### src/rtl/mem_arbiter.sv
// -----------------------------------------------------------------------------
// mem_arbiter
//
// Shares one byte-wide memory port between two requesters: port 0 (wasm ROM
// parser) and port 1 (cpu). Each port owns a single-entry posted-write buffer,
// so a one-cycle write pulse is absorbed without stalling the requester. A
// four-state FSM (IDLE / WRITE / READ / RESP) serialises traffic onto the
// memory with round-robin arbitration between the two ports.
//
// Ports
//   clk, rst                 clock; asynchronous active-high reset
//   pN_addr / pN_data_in     port N address and write data
//   pN_read_en               port N read request (level, held until pN_ready)
//   pN_write_en              port N write request (one-cycle pulse)
//   pN_data_out              port N read data, holds until the next completion
//   pN_ready                 port N read complete (one-cycle pulse)
//   pN_overflow              sticky: a port N write was dropped
//   mem_addr / mem_data_in   memory address and write data
//   mem_read_en              memory read enable (level)
//   mem_write_en             memory write enable (one-cycle pulse)
//   mem_data_out / mem_ready memory read data and its valid strobe
// -----------------------------------------------------------------------------
module mem_arbiter #(
  parameter int ADDR_W = 32,
  parameter int DATA_W = 8
) (
  input  logic              clk,
  input  logic              rst,
  input  logic [ADDR_W-1:0] p0_addr,
  input  logic [DATA_W-1:0] p0_data_in,
  input  logic              p0_read_en,
  input  logic              p0_write_en,
  output logic [DATA_W-1:0] p0_data_out,
  output logic              p0_ready,
  output logic              p0_overflow,
  input  logic [ADDR_W-1:0] p1_addr,
  input  logic [DATA_W-1:0] p1_data_in,
  input  logic              p1_read_en,
  input  logic              p1_write_en,
  output logic [DATA_W-1:0] p1_data_out,
  output logic              p1_ready,
  output logic              p1_overflow,
  output logic [ADDR_W-1:0] mem_addr,
  output logic [DATA_W-1:0] mem_data_in,
  output logic              mem_read_en,
  output logic              mem_write_en,
  input  logic [DATA_W-1:0] mem_data_out,
  input  logic              mem_ready
);

  typedef enum logic [1:0] {IDLE, WRITE, READ, RESP} state_e;

  // Requester signals gathered into port-indexed form.
  logic [ADDR_W-1:0] req_addr  [2];
  logic [DATA_W-1:0] req_wdata [2];
  logic [1:0]        req_rd;
  logic [1:0]        req_wr;

  assign req_addr[0]  = p0_addr;
  assign req_addr[1]  = p1_addr;
  assign req_wdata[0] = p0_data_in;
  assign req_wdata[1] = p1_data_in;
  assign req_rd       = {p1_read_en, p0_read_en};
  assign req_wr       = {p1_write_en, p0_write_en};

  state_e            state_q, state_d;
  // Port owning the current transaction; in IDLE it is the port granted last,
  // which is exactly what the round-robin tie-break needs.
  logic              grant_q, grant_d;
  logic [1:0]        buf_valid_q, buf_valid_d;
  logic [ADDR_W-1:0] buf_addr_q [2], buf_addr_d [2];
  logic [DATA_W-1:0] buf_data_q [2], buf_data_d [2];
  logic [DATA_W-1:0] rdata_q [2], rdata_d [2];
  logic [1:0]        ovf_q, ovf_d;

  logic [1:0]        pend;
  logic [1:0]        drain;
  logic [1:0]        ready;

  always_comb begin
    // NOTE: every signal written here gets a default first, so no path through
    // the case statement can leave one unassigned and infer a latch.
    state_d      = state_q;
    grant_d      = grant_q;
    buf_valid_d  = buf_valid_q;
    buf_addr_d   = buf_addr_q;
    buf_data_d   = buf_data_q;
    rdata_d      = rdata_q;
    ovf_d        = ovf_q;
    mem_addr     = '0;
    mem_data_in  = '0;
    mem_read_en  = 1'b0;
    mem_write_en = 1'b0;
    ready        = '0;
    drain        = '0;

    // A buffered write always goes first. A read arriving together with a
    // write pulse is held back: the write lands in the buffer this cycle and
    // must reach memory before that read is issued.
    pend = buf_valid_q | (req_rd & ~req_wr);

    case (state_q)
      IDLE: begin
        // mem_ready still high from the previous read: wait until it drops.
        if (!mem_ready && (pend != 2'b00)) begin
          if (pend == 2'b11) grant_d = ~grant_q;
          else               grant_d = pend[1];
          state_d = buf_valid_q[grant_d] ? WRITE : READ;
        end
      end
      WRITE: begin
        mem_write_en   = 1'b1;
        mem_addr       = buf_addr_q[grant_q];
        mem_data_in    = buf_data_q[grant_q];
        drain[grant_q] = 1'b1;
        state_d        = IDLE;
      end
      READ: begin
        mem_read_en = 1'b1;
        mem_addr    = req_addr[grant_q];
        if (mem_ready) begin
          rdata_d[grant_q] = mem_data_out;
          state_d          = RESP;
        end
      end
      RESP: begin
        ready[grant_q] = 1'b1;
        state_d        = IDLE;
      end
      default: state_d = IDLE;
    endcase

    // Posted-write buffers. A pulse arriving while the entry drains refills it.
    for (int n = 0; n < 2; n++) begin
      if (drain[n]) buf_valid_d[n] = 1'b0;
      if (req_wr[n]) begin
        if (!buf_valid_q[n] || drain[n]) begin
          buf_valid_d[n] = 1'b1;
          buf_addr_d[n]  = req_addr[n];
          buf_data_d[n]  = req_wdata[n];
        end else begin
          ovf_d[n] = 1'b1;
        end
      end
    end
  end

  // NOTE: non-blocking assignments only, so every flop samples the values of
  // the previous cycle regardless of statement order.
  always_ff @(posedge clk or posedge rst) begin
    if (rst) begin
      state_q     <= IDLE;
      grant_q     <= 1'b1;
      buf_valid_q <= '0;
      ovf_q       <= '0;
      // NOTE: the payload arrays are reset as well; rdata must read 0 after
      // reset and clearing the buffers keeps the whole state deterministic.
      for (int n = 0; n < 2; n++) begin
        buf_addr_q[n] <= '0;
        buf_data_q[n] <= '0;
        rdata_q[n]    <= '0;
      end
    end else begin
      state_q     <= state_d;
      grant_q     <= grant_d;
      buf_valid_q <= buf_valid_d;
      buf_addr_q  <= buf_addr_d;
      buf_data_q  <= buf_data_d;
      rdata_q     <= rdata_d;
      ovf_q       <= ovf_d;
    end
  end

  assign p0_data_out = rdata_q[0];
  assign p1_data_out = rdata_q[1];
  assign p0_ready    = ready[0];
  assign p1_ready    = ready[1];
  assign p0_overflow = ovf_q[0];
  assign p1_overflow = ovf_q[1];

endmodule

### config.mk
export PLATFORM = asap7
export DESIGN_NAME = mem_arbiter
export DESIGN_NICKNAME = d
export VERILOG_FILES = /design/src/rtl/mem_arbiter.sv
export SDC_FILE = /design/constraint.sdc
export NUM_CORES = 1
export LEC_CHECK = 0
export CAP_MARGIN = 20
export CORE_MARGIN = 1.2
export CORE_UTILIZATION = 60
export CORNER = TC
export CTS_CLUSTER_DIAMETER = 8
export DETAILED_ROUTE_END_ITERATION = 6
export DONT_BUFFER_PORTS = 1
export PLACE_DENSITY_LB_ADDON = 0.15
export SLEW_MARGIN = 5
export SYNTH_ARGS = -nofsm -noshare
export SYNTH_HDL_FRONTEND = slang
export SYNTH_SLANG_ARGS = --single-unit
### constraint.sdc
# times in ps, capacitances in fF
create_clock -name clk -period 570 [get_ports clk]
set_clock_uncertainty 15 [all_clocks]
set_input_delay 57 -clock clk [delete_from_list [all_inputs] [get_ports clk]]
set_output_delay 57 -clock clk [all_outputs]
set_load 0.5 [all_outputs]
**After elaboration in Yosys (flattened, before gate mapping)**

Index checks and enable logic that the tools add are counted.

- Order comparisons: 5
- Equality and inequality tests: 6
- Multiplexer cells: 35
- Bitwise gates (word level): 7
- Reductions and logical operators: 18

Operators by type and width:

| kind | number |
|---|---|
| $mux W32 | 6 |
| $pmux W32 S2 | 1 |
| $mux W8 | 5 |
| $bwmux W16 | 1 |
| $mux W1 | 14 |
| $reduce_and A2 Y1 | 7 |
| $mux W2 | 5 |
| $demux W8 S1 | 1 |
| $eq A2 B2 Y1 const B | 3 |
| $pmux W2 S3 | 1 |
| $lt A1 B2 Y1 const B | 2 |
| $ne A2 B2 Y1 const B | 2 |
| $logic_and A1 B1 Y1 | 3 |
| $logic_not A1 Y1 | 3 |
| $not A1 Y1 | 3 |
| $and A2 B2 Y2 | 1 |
| $eq A2 B1 Y1 const B | 1 |
| $ge A2 B2 Y1 const B | 1 |
| $logic_not A2 Y1 | 1 |
| $logic_or A1 B1 Y1 | 2 |
| $lt A2 B1 Y1 const B | 1 |
| $not A1 Y2 | 1 |
| $not A2 Y2 | 1 |
| $or A2 B2 Y2 | 1 |
| other kinds (4) | 4 |

- Flip-flop bits (word level): 103
- Bits of input ports: 95
- Output and inout port bits: 62

**Depth between registers and ports, before layout**

Gate-level depths: netlist of run 1.

- Word-level depth: 12
- Mapped depth: 6

**Least setup slack after synthesis of run 1**

OpenSTA, ideal clock, no wires.

- Kind: register to output
- From: register grant_q
- To: output mem_data_in[7]
- Arrival: 208.1 ps
- Data required time: 498.0 ps
- Setup slack: 289.9 ps
- Cell stages (with the launch flop): 6
- Buffers on the path: 2
- Cells stage by stage: DFFASRHQNx1 > INVx2 > BUFx2 > BUFx2 > NAND2x1 > OA211x2

- Longest elaborated chain between the ends: 5

RTL lines:

| what | RTL line | RTL |
|---|---|---|
| start: declaration | 69 | `logic grant_q, grant_d;` |
| start signal: assignment | 165 | `grant_q <= grant_d;` |
| $not A1 Y2 (implied by the code) | 114 | `mem_data_in = buf_data_q[grant_q];` |
| $mux W8 (implied by the code) (3 in series) | 114 |  |
| $mux W8 | 102 | `case (state_q)` |
| end: declaration | 44 | `output logic [DATA_W-1:0] mem_data_in,` |

No other way between the ends. The select of a mux whose other input is x is not followed.

**Final worst setup path of run 1**

- From: register state_q[0]
- To: output mem_addr[6]

- Longest elaborated chain between the ends: 2

RTL lines:

| what | RTL line | RTL |
|---|---|---|
| start: declaration | 66 | `state_e state_q, state_d;` |
| start signal: assignment | 164 | `state_q <= state_d;` |
| $eq A2 B2 Y1 / $eq A2 B1 Y1 (equally long branches) | 102 |  |
| $pmux W32 S2 * | 102 |  |
| end: declaration | 43 | `output logic [ADDR_W-1:0] mem_addr,` |

Every way passes the cells marked *; elsewhere a longest branch is shown, timed or not.

==> results of run 1 <==
==> synthesized netlist by cell type <==
cell         instances  area share, %
BUFx3                2           0.21
INVx2                2           0.14
AND4x1               2           0.25
BUFx2               39            3.4
AO21x1              96             10
OAI21x1              3           0.42
AND3x1               5           0.53
DFFASRHQNx1        103             47
BUFx6f               5           0.88
OA21x2              98             12
AO21x2               4           0.49
OR2x2               23            2.4
NAND2x1             30            3.2
AOI211x1             1           0.21
AO32x1              10            1.4
TIEHIx1              1          0.053
AND2x2              11            1.2
OR4x1                2           0.25
BUFx4f               1           0.14
OA211x2             31            4.4
AO31x2               2           0.56
OR3x1                2           0.21
INVx1              105            5.5
BUFx12f              2           0.63
OAI22x1              1           0.18
AO221x1             23            4.0
INVx3                1          0.088
==> logic make-up (layout without fill, tap and decap cells) <==
| family | after synthesis | count (layout) | synth area share, % |
|---|---|---|---|
| buffers and inverters | 157 | 323 | 11.1 |
| and+or+nand+nor | 75 | 75 | 7.98 |
| DFF | 103 | 103 | 47.1 |
| other | 1 | 103 | 0.0527 |
| AOI/OAI and AO/OA | 269 | 269 | 33.8 |
==> cell type report <==
class	count	area, µm²
flip-flops and latches	103	39.0
multi-input cells	344	34.7
fillers	604	30.2
repair buffers	199	14.6
inverters	108	4.81
tie cells	103	4.51
well taps	84	2.45
clock buffers	10	1.12
clock inverters	6	0.831
==> where the power goes <==
part           internal, mW  switching [mW]  leakage, nW
Clock                0.0427          0.0788         2.16
Combinational         0.397           0.319         48.4
Sequential            0.373          0.0497         19.4
==> flip-flops by register name, indices dropped and copies added, names as in the netlist <==
register	count
p1_data_out	8
ovf_q	2
buf_data_q	16
grant_q	1
state_q	2
buf_addr_q	64
buf_valid_q	2
p0_data_out	8
==> routing by layer <==
metal  track usage [%]  part of all wire, %  vias to the layer above
M7                   0                    0                        -
M6                   0                    0                        0
M5                5.28                  5.8                        0
M4                4.99                   17                      103
M3                26.1                   47                      731
M2                26.8                   30                     3665
M1                   -                    -                     2468
==> worst paths after layout <==
kind                       startpoint              to  cells after the start
setup / recovery           state_q[0]     mem_addr[6]                      4
hold / removal             p1_read_en         grant_q                      4
setup reg to reg              grant_q  p0_data_out[0]                      6
hold reg to reg              ovf_q[1]        ovf_q[1]                      1
max in group asynchronous         rst  buf_data_q[13]                      3
min in group asynchronous         rst   buf_addr_q[2]                      2
==> worst max-delay path: cells and delay by family (launching register included) <==
kind / cells / cell delay [ps]
simple gates: 1 / 121
flops: 1 / 108
buf+inv: 1 / 37
compound gates: 2 / 76
==> timing repair <==
action	4_1_cts	5_1_grt
endpoints found under the hold margin	104	39
hold buffers	154	38
setup buffers	0	0
gates resized for setup	0	0
==> metrics.txt, run 1 <==
post-route clock period utilization between 80% and 90%; Setup Crit Path Kind register to output pin; count of input and output buffers 0; area of the die between 200 and 250 µm²; placed cells ~750; yosys warns 1; row count between 40 and 50; max-slew violation count 0; Max IR drop VDD a little under 5 mV; Final Net Count approximately 960; TritonCTS Buffers 9; starting density of the core between 60% and 70%; first-pass GRT wire length approximately 3300 µm; starting DRC count in detailed routing approximately 200; Placement Setup Slack between 150 and 200 ps; post-synthesis sequential area ratio 47.1%; Routed M2 length around 630 µm; core area about 130 µm²; Worst EP required approximately 500 ps; Total Wirelength 2130 µm; register bit total from synthesis between 100 and 150; gr usage total 12.8%; post-placement cell area 86.1 µm²; RSZ-0062 raised after global routing no; fmax between 2000 and 2500 MHz; highest cell delay on the worst timing path roughly 120 ps; Worst-Skew Late Latency 68 ps; die width between 10 and 15 µm; GRT overflow 0; final setup margin approximately 84 ps; final setup TNS 0 ps; Layout area overhead 23.0%; CP arrival a little over 400 ps; layout cell share with drive strength beyond 1 between 40% and 50%; final cell utilization of the core 77.2%; reg2reg setup slack ~190 ps; Worst path slowest cell AND3x1; headroom to the max-slew limit 27.1%; Vias about 7000; CTS tree built; commonest non-fill, non-tap cells in the layout BUFx2, INVx1, DFFASRHQNx1, TIEHIx1, OA21x2; vias per cell 7.28; detailed-router iteration count before antenna repair 4; CTS clock-pin slew for the worst setup and hold paths about 32 ps; Netlist cell types 27; post-route cell area a little over 100 µm²; M3 WL post-DR 1010 µm; Clk Tree Root Cell BUFx4; IO Pins ~160; worst-margin pin slew 233 ps; Leakage approximately 70 nW; Pwr Density 12300 nW/µm²; Max-cap violations 0; Fin Hold WS approximately 5.9 ps; diode count 0; Vert. Die Dim approximately 14 µm; fin crit period about 500 ps; Final Hold Fails 0; most common cell after layout, fill and taps aside BUFx2; pin count of the biggest net entering global routing 70; Overall Power ~1.3 mW; clock sinks about 100; HP Class input port to register; WL M4 approximately 360 µm; # DRC 0; GP Congestion roughly 0.55; final cell count without fillers between 900 and 1000; status completed; Final HPWL DP between 1000 and 1500 µm; setup violators final 0; number of global-route vias before repair 6464; synthesized area per cell approximately 0.14 µm²; post-route ant nets 0; DR WL/cell ~2.2 µm; Max FO, Critical Path 32; Gate Count Post-Synth 605; # H-tree levels 3; CTS Buffer Depth 2; crit path cell chain INVx3, AND3x1, AO32x1, AO21x2; Critical Path Sink Type output pin; mapped cell area roughly 83 µm²; startpoint class of the critical path register
(Power assumes the default switching activity.)
==> run 2, diff against run 1 <==
--- a/config.mk
+++ b/config.mk
@@ -6,7 +6,6 @@
 export NUM_CORES = 1
 export LEC_CHECK = 0
 export CAP_MARGIN = 20
-export CORE_MARGIN = 1.2
 export CORE_UTILIZATION = 60
 export CORNER = TC
 export CTS_CLUSTER_DIAMETER = 8
==> run 2 against run 1 <==
Compared with the run above:
- cell count is 0.52% higher
- utilization is 1.6 points lower
- clock power is 7% lower
- sequential cell count stayed put
- maximum frequency is 5.0% lower
- sequential power is 2% higher
- non-clock buffer count is 3 higher
- critical endpoint is now mem_addr[30]
- largest cell class unchanged
- largest power group unchanged
==> metrics.txt, run 2 (synthesized netlist as in run 1, its figures left out) <==
status completed; hold wc startpoint mem_ready; most common cell after layout, fill and taps aside BUFx2; Vert. Die Dim between 10 and 15 µm; switching share of power a little over a third; Worst Reg-to-Reg Cells 6; Int Power 808 µW; Fin Hold WS between 5 and 6 ps; startpoint class of the critical path register; Leakage 70.5 nW; Final Hold Fails 0; FILL cells 702; Critical Path Sink Type output pin; Clk Tree Root Cell BUFx4; number of global-route vias before repair between 6000 and 7000; final setup TNS 0 ps; setup violators final 0; Vias 7011; Final HPWL DP about 1300 µm; Multi-input gate area ~35 µm²; GP Congestion between 0.5 and 0.6; Max FO, Critical Path 32; CTS tree built; Top reg by flops buf_addr_q; Max IR drop VDD between 5 and 6 mV; Worst EP required about 500 ps; area of the die ~190 µm²; HP Class input port to register; core area ~140 µm²; pin count of the biggest net entering global routing 77; placed cells ~750; WHS Path Cells 4; commonest non-fill, non-tap cells in the layout BUFx2, INVx1, DFFASRHQNx1, TIEHIx1, OA21x2; Hold EP state_q[1]; first-pass GRT wire length roughly 3200 µm; row count between 40 and 50; Max-cap violations 0; Final Net Count 966; clock sinks ~100; GRT overflow 0; Reg power frac 34.3%; Setup Crit Path Kind register to output pin; count of input and output buffers 0; number of flip-flops under the largest register name 64; Layout area overhead 23.9%; DR WL/cell approximately 2.2 µm; TritonCTS Buffers 9; max-slew violation count 0; detailed-router iteration count before antenna repair 4; Worst-Skew Late Latency about 67 ps; starting DRC count in detailed routing between 150 and 200; CTS clock-pin slew for the worst setup and hold paths around 33 ps; fmax roughly 2000 MHz; CP arrival about 440 ps; layout cell share with drive strength beyond 1 around 45%; CTS Buffer Depth 2; diode count 0; starting density of the core roughly 60%; worst r2r dst buf_addr_q[36]; vias per cell between 7 and 8; FF/Latch Area ~39 µm²; Switch Pwr 446 µW; IO Pins around 160; reg2reg setup slack around 120 ps; Pwr Density between 10000 and 15000 nW/µm²; RSZ-0062 raised after global routing no; # resized after CTS 0; post-route clock period utilization between 80% and 90%; post-route ant nets 0; headroom to the max-slew limit a little over a quarter; die width 13.8 µm; Clk pwr share a little under a tenth; # DRC 0; combinational power share between 50 and 60%; fin crit period ~510 ps; worst-margin pin slew 236 ps; gr usage total about an eighth; # H-tree levels 3; Total Wirelength roughly 2100 µm; final cell count without fillers a little under 1000; worst r2r src grant_q; biggest regs buf_addr_q (64), buf_data_q (16)
run 2: final cells by class:
class	instances	share of cell area, %
clock buffers	9	0.894
clock inverters	7	1.05
inverters	108	4.68
multi-input cells	344	33.8
flip-flops and latches	103	38.0
well taps	86	2.44
tie cells	103	4.38
repair buffers	202	14.8
run 2: worst max path at each step:
stage            start           end  slack (ps)
3_5_place_dp   grant_q  mem_addr[30]         139
6_report       grant_q  mem_addr[30]          58
4_1_cts        grant_q  mem_addr[29]          60
3_3_place_gp   grant_q  mem_addr[30]         147
2_1_floorplan      rst       grant_q         105
5_1_grt        grant_q  mem_addr[29]          40
run 2: power by group through the flow:
| stage | sequential, mW | combinational (mW) | clock [mW] |
|---|---|---|---|
| final | 0.430 | 0.710 | 0.114 |
| after global routing | 0.435 | 0.738 | 0.121 |
| after CTS | 0.430 | 0.674 | 0.114 |
| after detailed placement | 0.437 | 0.568 | 0 |
| after global placement | 0.435 | 0.557 | 0 |
| after floorplan | 0.422 | 0.545 | 0 |
run 2: worst max-delay path: stages (launching register included):
cell and delay [ps]:
DFFASRHQNx1 127, INVx2 57, AND3x1 118, AO221x1 57
run 2: timing repair:
item	CTS	global route
hold buffers	154	40
hold endpoints to repair	102	56
setup buffers	0	0
setup endpoints to repair	0	0
run 2: metrics by stage:
| stage | utilization, % | setup WS [ps] | total power [mW] | area [µm²] |
|---|---|---|---|---|
| floorplan | - | 105 | 0.967 | 87.4 |
| global placement | 63.3 | 147 | 0.993 | 86.2 |
| detailed placement | 63.3 | 139 | 1.00 | 86.2 |
| CTS | 73.1 | 59.6 | 1.22 | 99.4 |
| global route | 75.5 | 40.0 | 1.29 | 103 |
| finish | 75.5 | 58.1 | 1.25 | 103 |
run 2: per-layer routing:
layer  wire length, µm  GRT usage, %  share of wire (%)  vias to the layer above
M7                   0             0                  0                        -
M6                   0             0                  0                        2
M5                 118          4.89                5.6                        2
M4                 332          4.52                 16                      109
M3                1030          26.2                 49                      719
M2                 630          28.1                 30                     3705
M1                   -             -                  -                     2474
==> run 3, diff against run 2 <==
--- a/config.mk
+++ b/config.mk
@@ -6,6 +6,7 @@
 export NUM_CORES = 1
 export LEC_CHECK = 0
 export CAP_MARGIN = 20
+export CORE_ASPECT_RATIO = 1.25
 export CORE_UTILIZATION = 60
 export CORNER = TC
 export CTS_CLUSTER_DIAMETER = 8
==> run 3 against run 2 <==
Compared with the run above:
- clock power grew 9.6%
- utilization shrank 0.21 points
- largest cell class unchanged
- largest power group unchanged
- cell count grew 0.62%
==> metrics.txt, run 3 (synthesized netlist as in run 1, its figures left out) <==
Worst EP required ~500 ps; GP Congestion between 0.5 and 0.6; Clk Tree Root Cell BUFx4; fmax between 1500 and 2000 MHz; gr usage total 13.2%; IO Pins approximately 160; Fin Hold WS 4.10 ps; Placement Setup Slack between 100 and 150 ps; layout cell share with drive strength beyond 1 about 44%; core area about 140 µm²; pin count of the biggest net entering global routing 61; FF/Latch Area a little under 40 µm²; fin crit period ~540 ps; area of the die 190 µm²; Worst-Skew Late Latency approximately 66 ps; Final Hold Fails 0; final setup TNS 0 ps; max-slew violation count 0; CP arrival between 400 and 500 ps; Max IR drop VDD about 5.4 mV; CTS tree built; Setup Crit Path Kind register to output pin; final setup margin roughly 28 ps; detailed-router iteration count before antenna repair 4; Total Wirelength 2100 µm; post-placement cell area a little under 90 µm²; DR WL/cell 2.16 µm; row count 48; count of input and output buffers 0; Critical Path Sink Type output pin; post-route cell area 102 µm²; Vias about 7100; Max FO, Critical Path 32; Vert. Die Dim approximately 15 µm; post-route clock period utilization a little over nine tenths; vias per cell 7.29; Final HPWL DP 1250 µm; RSZ-0062 raised after global routing no; Multi-input gate area approximately 35 µm²; number of global-route vias before repair 6515; startpoint class of the critical path register; Max-cap violations 0; die width between 10 and 15 µm; most common cell after layout, fill and taps aside BUFx2; postcts setup bufs 0; setup violators final 0; Top reg by flops buf_addr_q; headroom to the max-slew limit 28.5%; first-pass GRT wire length 3180 µm; status completed; worst-margin pin slew around 230 ps; starting density of the core about three fifths; Final Net Count roughly 960; clock sinks between 100 and 150; Layout area overhead 23.3%; post-route ant nets 0; HP Class input port to register; FILL cells between 600 and 700; commonest non-fill, non-tap cells in the layout BUFx2, INVx1, DFFASRHQNx1, TIEHIx1, OA21x2; Leakage 70.1 nW; biggest regs buf_addr_q (64), buf_data_q (16); # H-tree levels 3; TritonCTS Buffers 9; CTS Buffer Depth 2; diode count 0; # DRC 0; starting DRC count in detailed routing 200; CTS clock-pin slew for the worst setup and hold paths roughly 30 ps; GRT overflow 0; Pwr Density around 12000 nW/µm²; number of flip-flops under the largest register name between 60 and 70
run 3: area by class of cell:
cell class,count,area share [%]
clock inverters,3,0.285
tie cells,103,4.41
inverters,108,4.70
repair buffers,199,14.3
well taps,96,2.74
flip-flops and latches,103,38.2
multi-input cells,344,33.9
clock buffers,12,1.47
run 3: worst paths after layout:
kind | startpoint | end | slack [ps] | depth (start not counted)
setup / recovery | grant_q | mem_addr[31] | 28 | 3
hold / removal | p1_write_en | grant_q | 4 | 3
setup reg to reg | grant_q | p0_data_out[3] | 92 | 6
hold reg to reg | ovf_q[1] | ovf_q[1] | 40 | 1
max in group asynchronous | rst | p0_data_out[6] | 367 | 3
min in group asynchronous | rst | p0_data_out[4] | 5 | 2
run 3: where the power goes:
| part | internal [mW] | total [mW] | leakage [nW] | switching (mW) |
|---|---|---|---|---|
| combinational | 0.397 | 0.706 | 48.4 | 0.309 |
| sequential | 0.374 | 0.429 | 19.4 | 0.0559 |
| clock | 0.0523 | 0.125 | 2.29 | 0.0727 |
run 3: per-stage QoR:
stage                     total power, mW  utilization (%)  std cells
after floorplan                     0.967                -        707
after global placement              0.991             63.7        761
after detailed placement             1.00             63.7        761
after CTS                            1.23             73.4        932
after global routing                 1.30             75.3        968
final                                1.26             75.3        968
run 3: metal layers:
metal	track usage, %	routed length [µm]	vias up
M1	-	-	2467
M2	27.3	597	3746
M3	27.8	1060	702
M4	3.85	302	135
M5	5.50	135	2
M6	0	0	0
M7	0	0	-
run 3: timing repair:
action,in CTS,in global routing
hold buffers,156,36
gates resized for setup,0,0
endpoints found under the hold margin,157,41
run 3: worst max-delay path, stage by stage (launching register included):
cell and delay, ps:
DFFASRHQNx1 122, INVx2 82, AND3x1 130, AO221x1 59
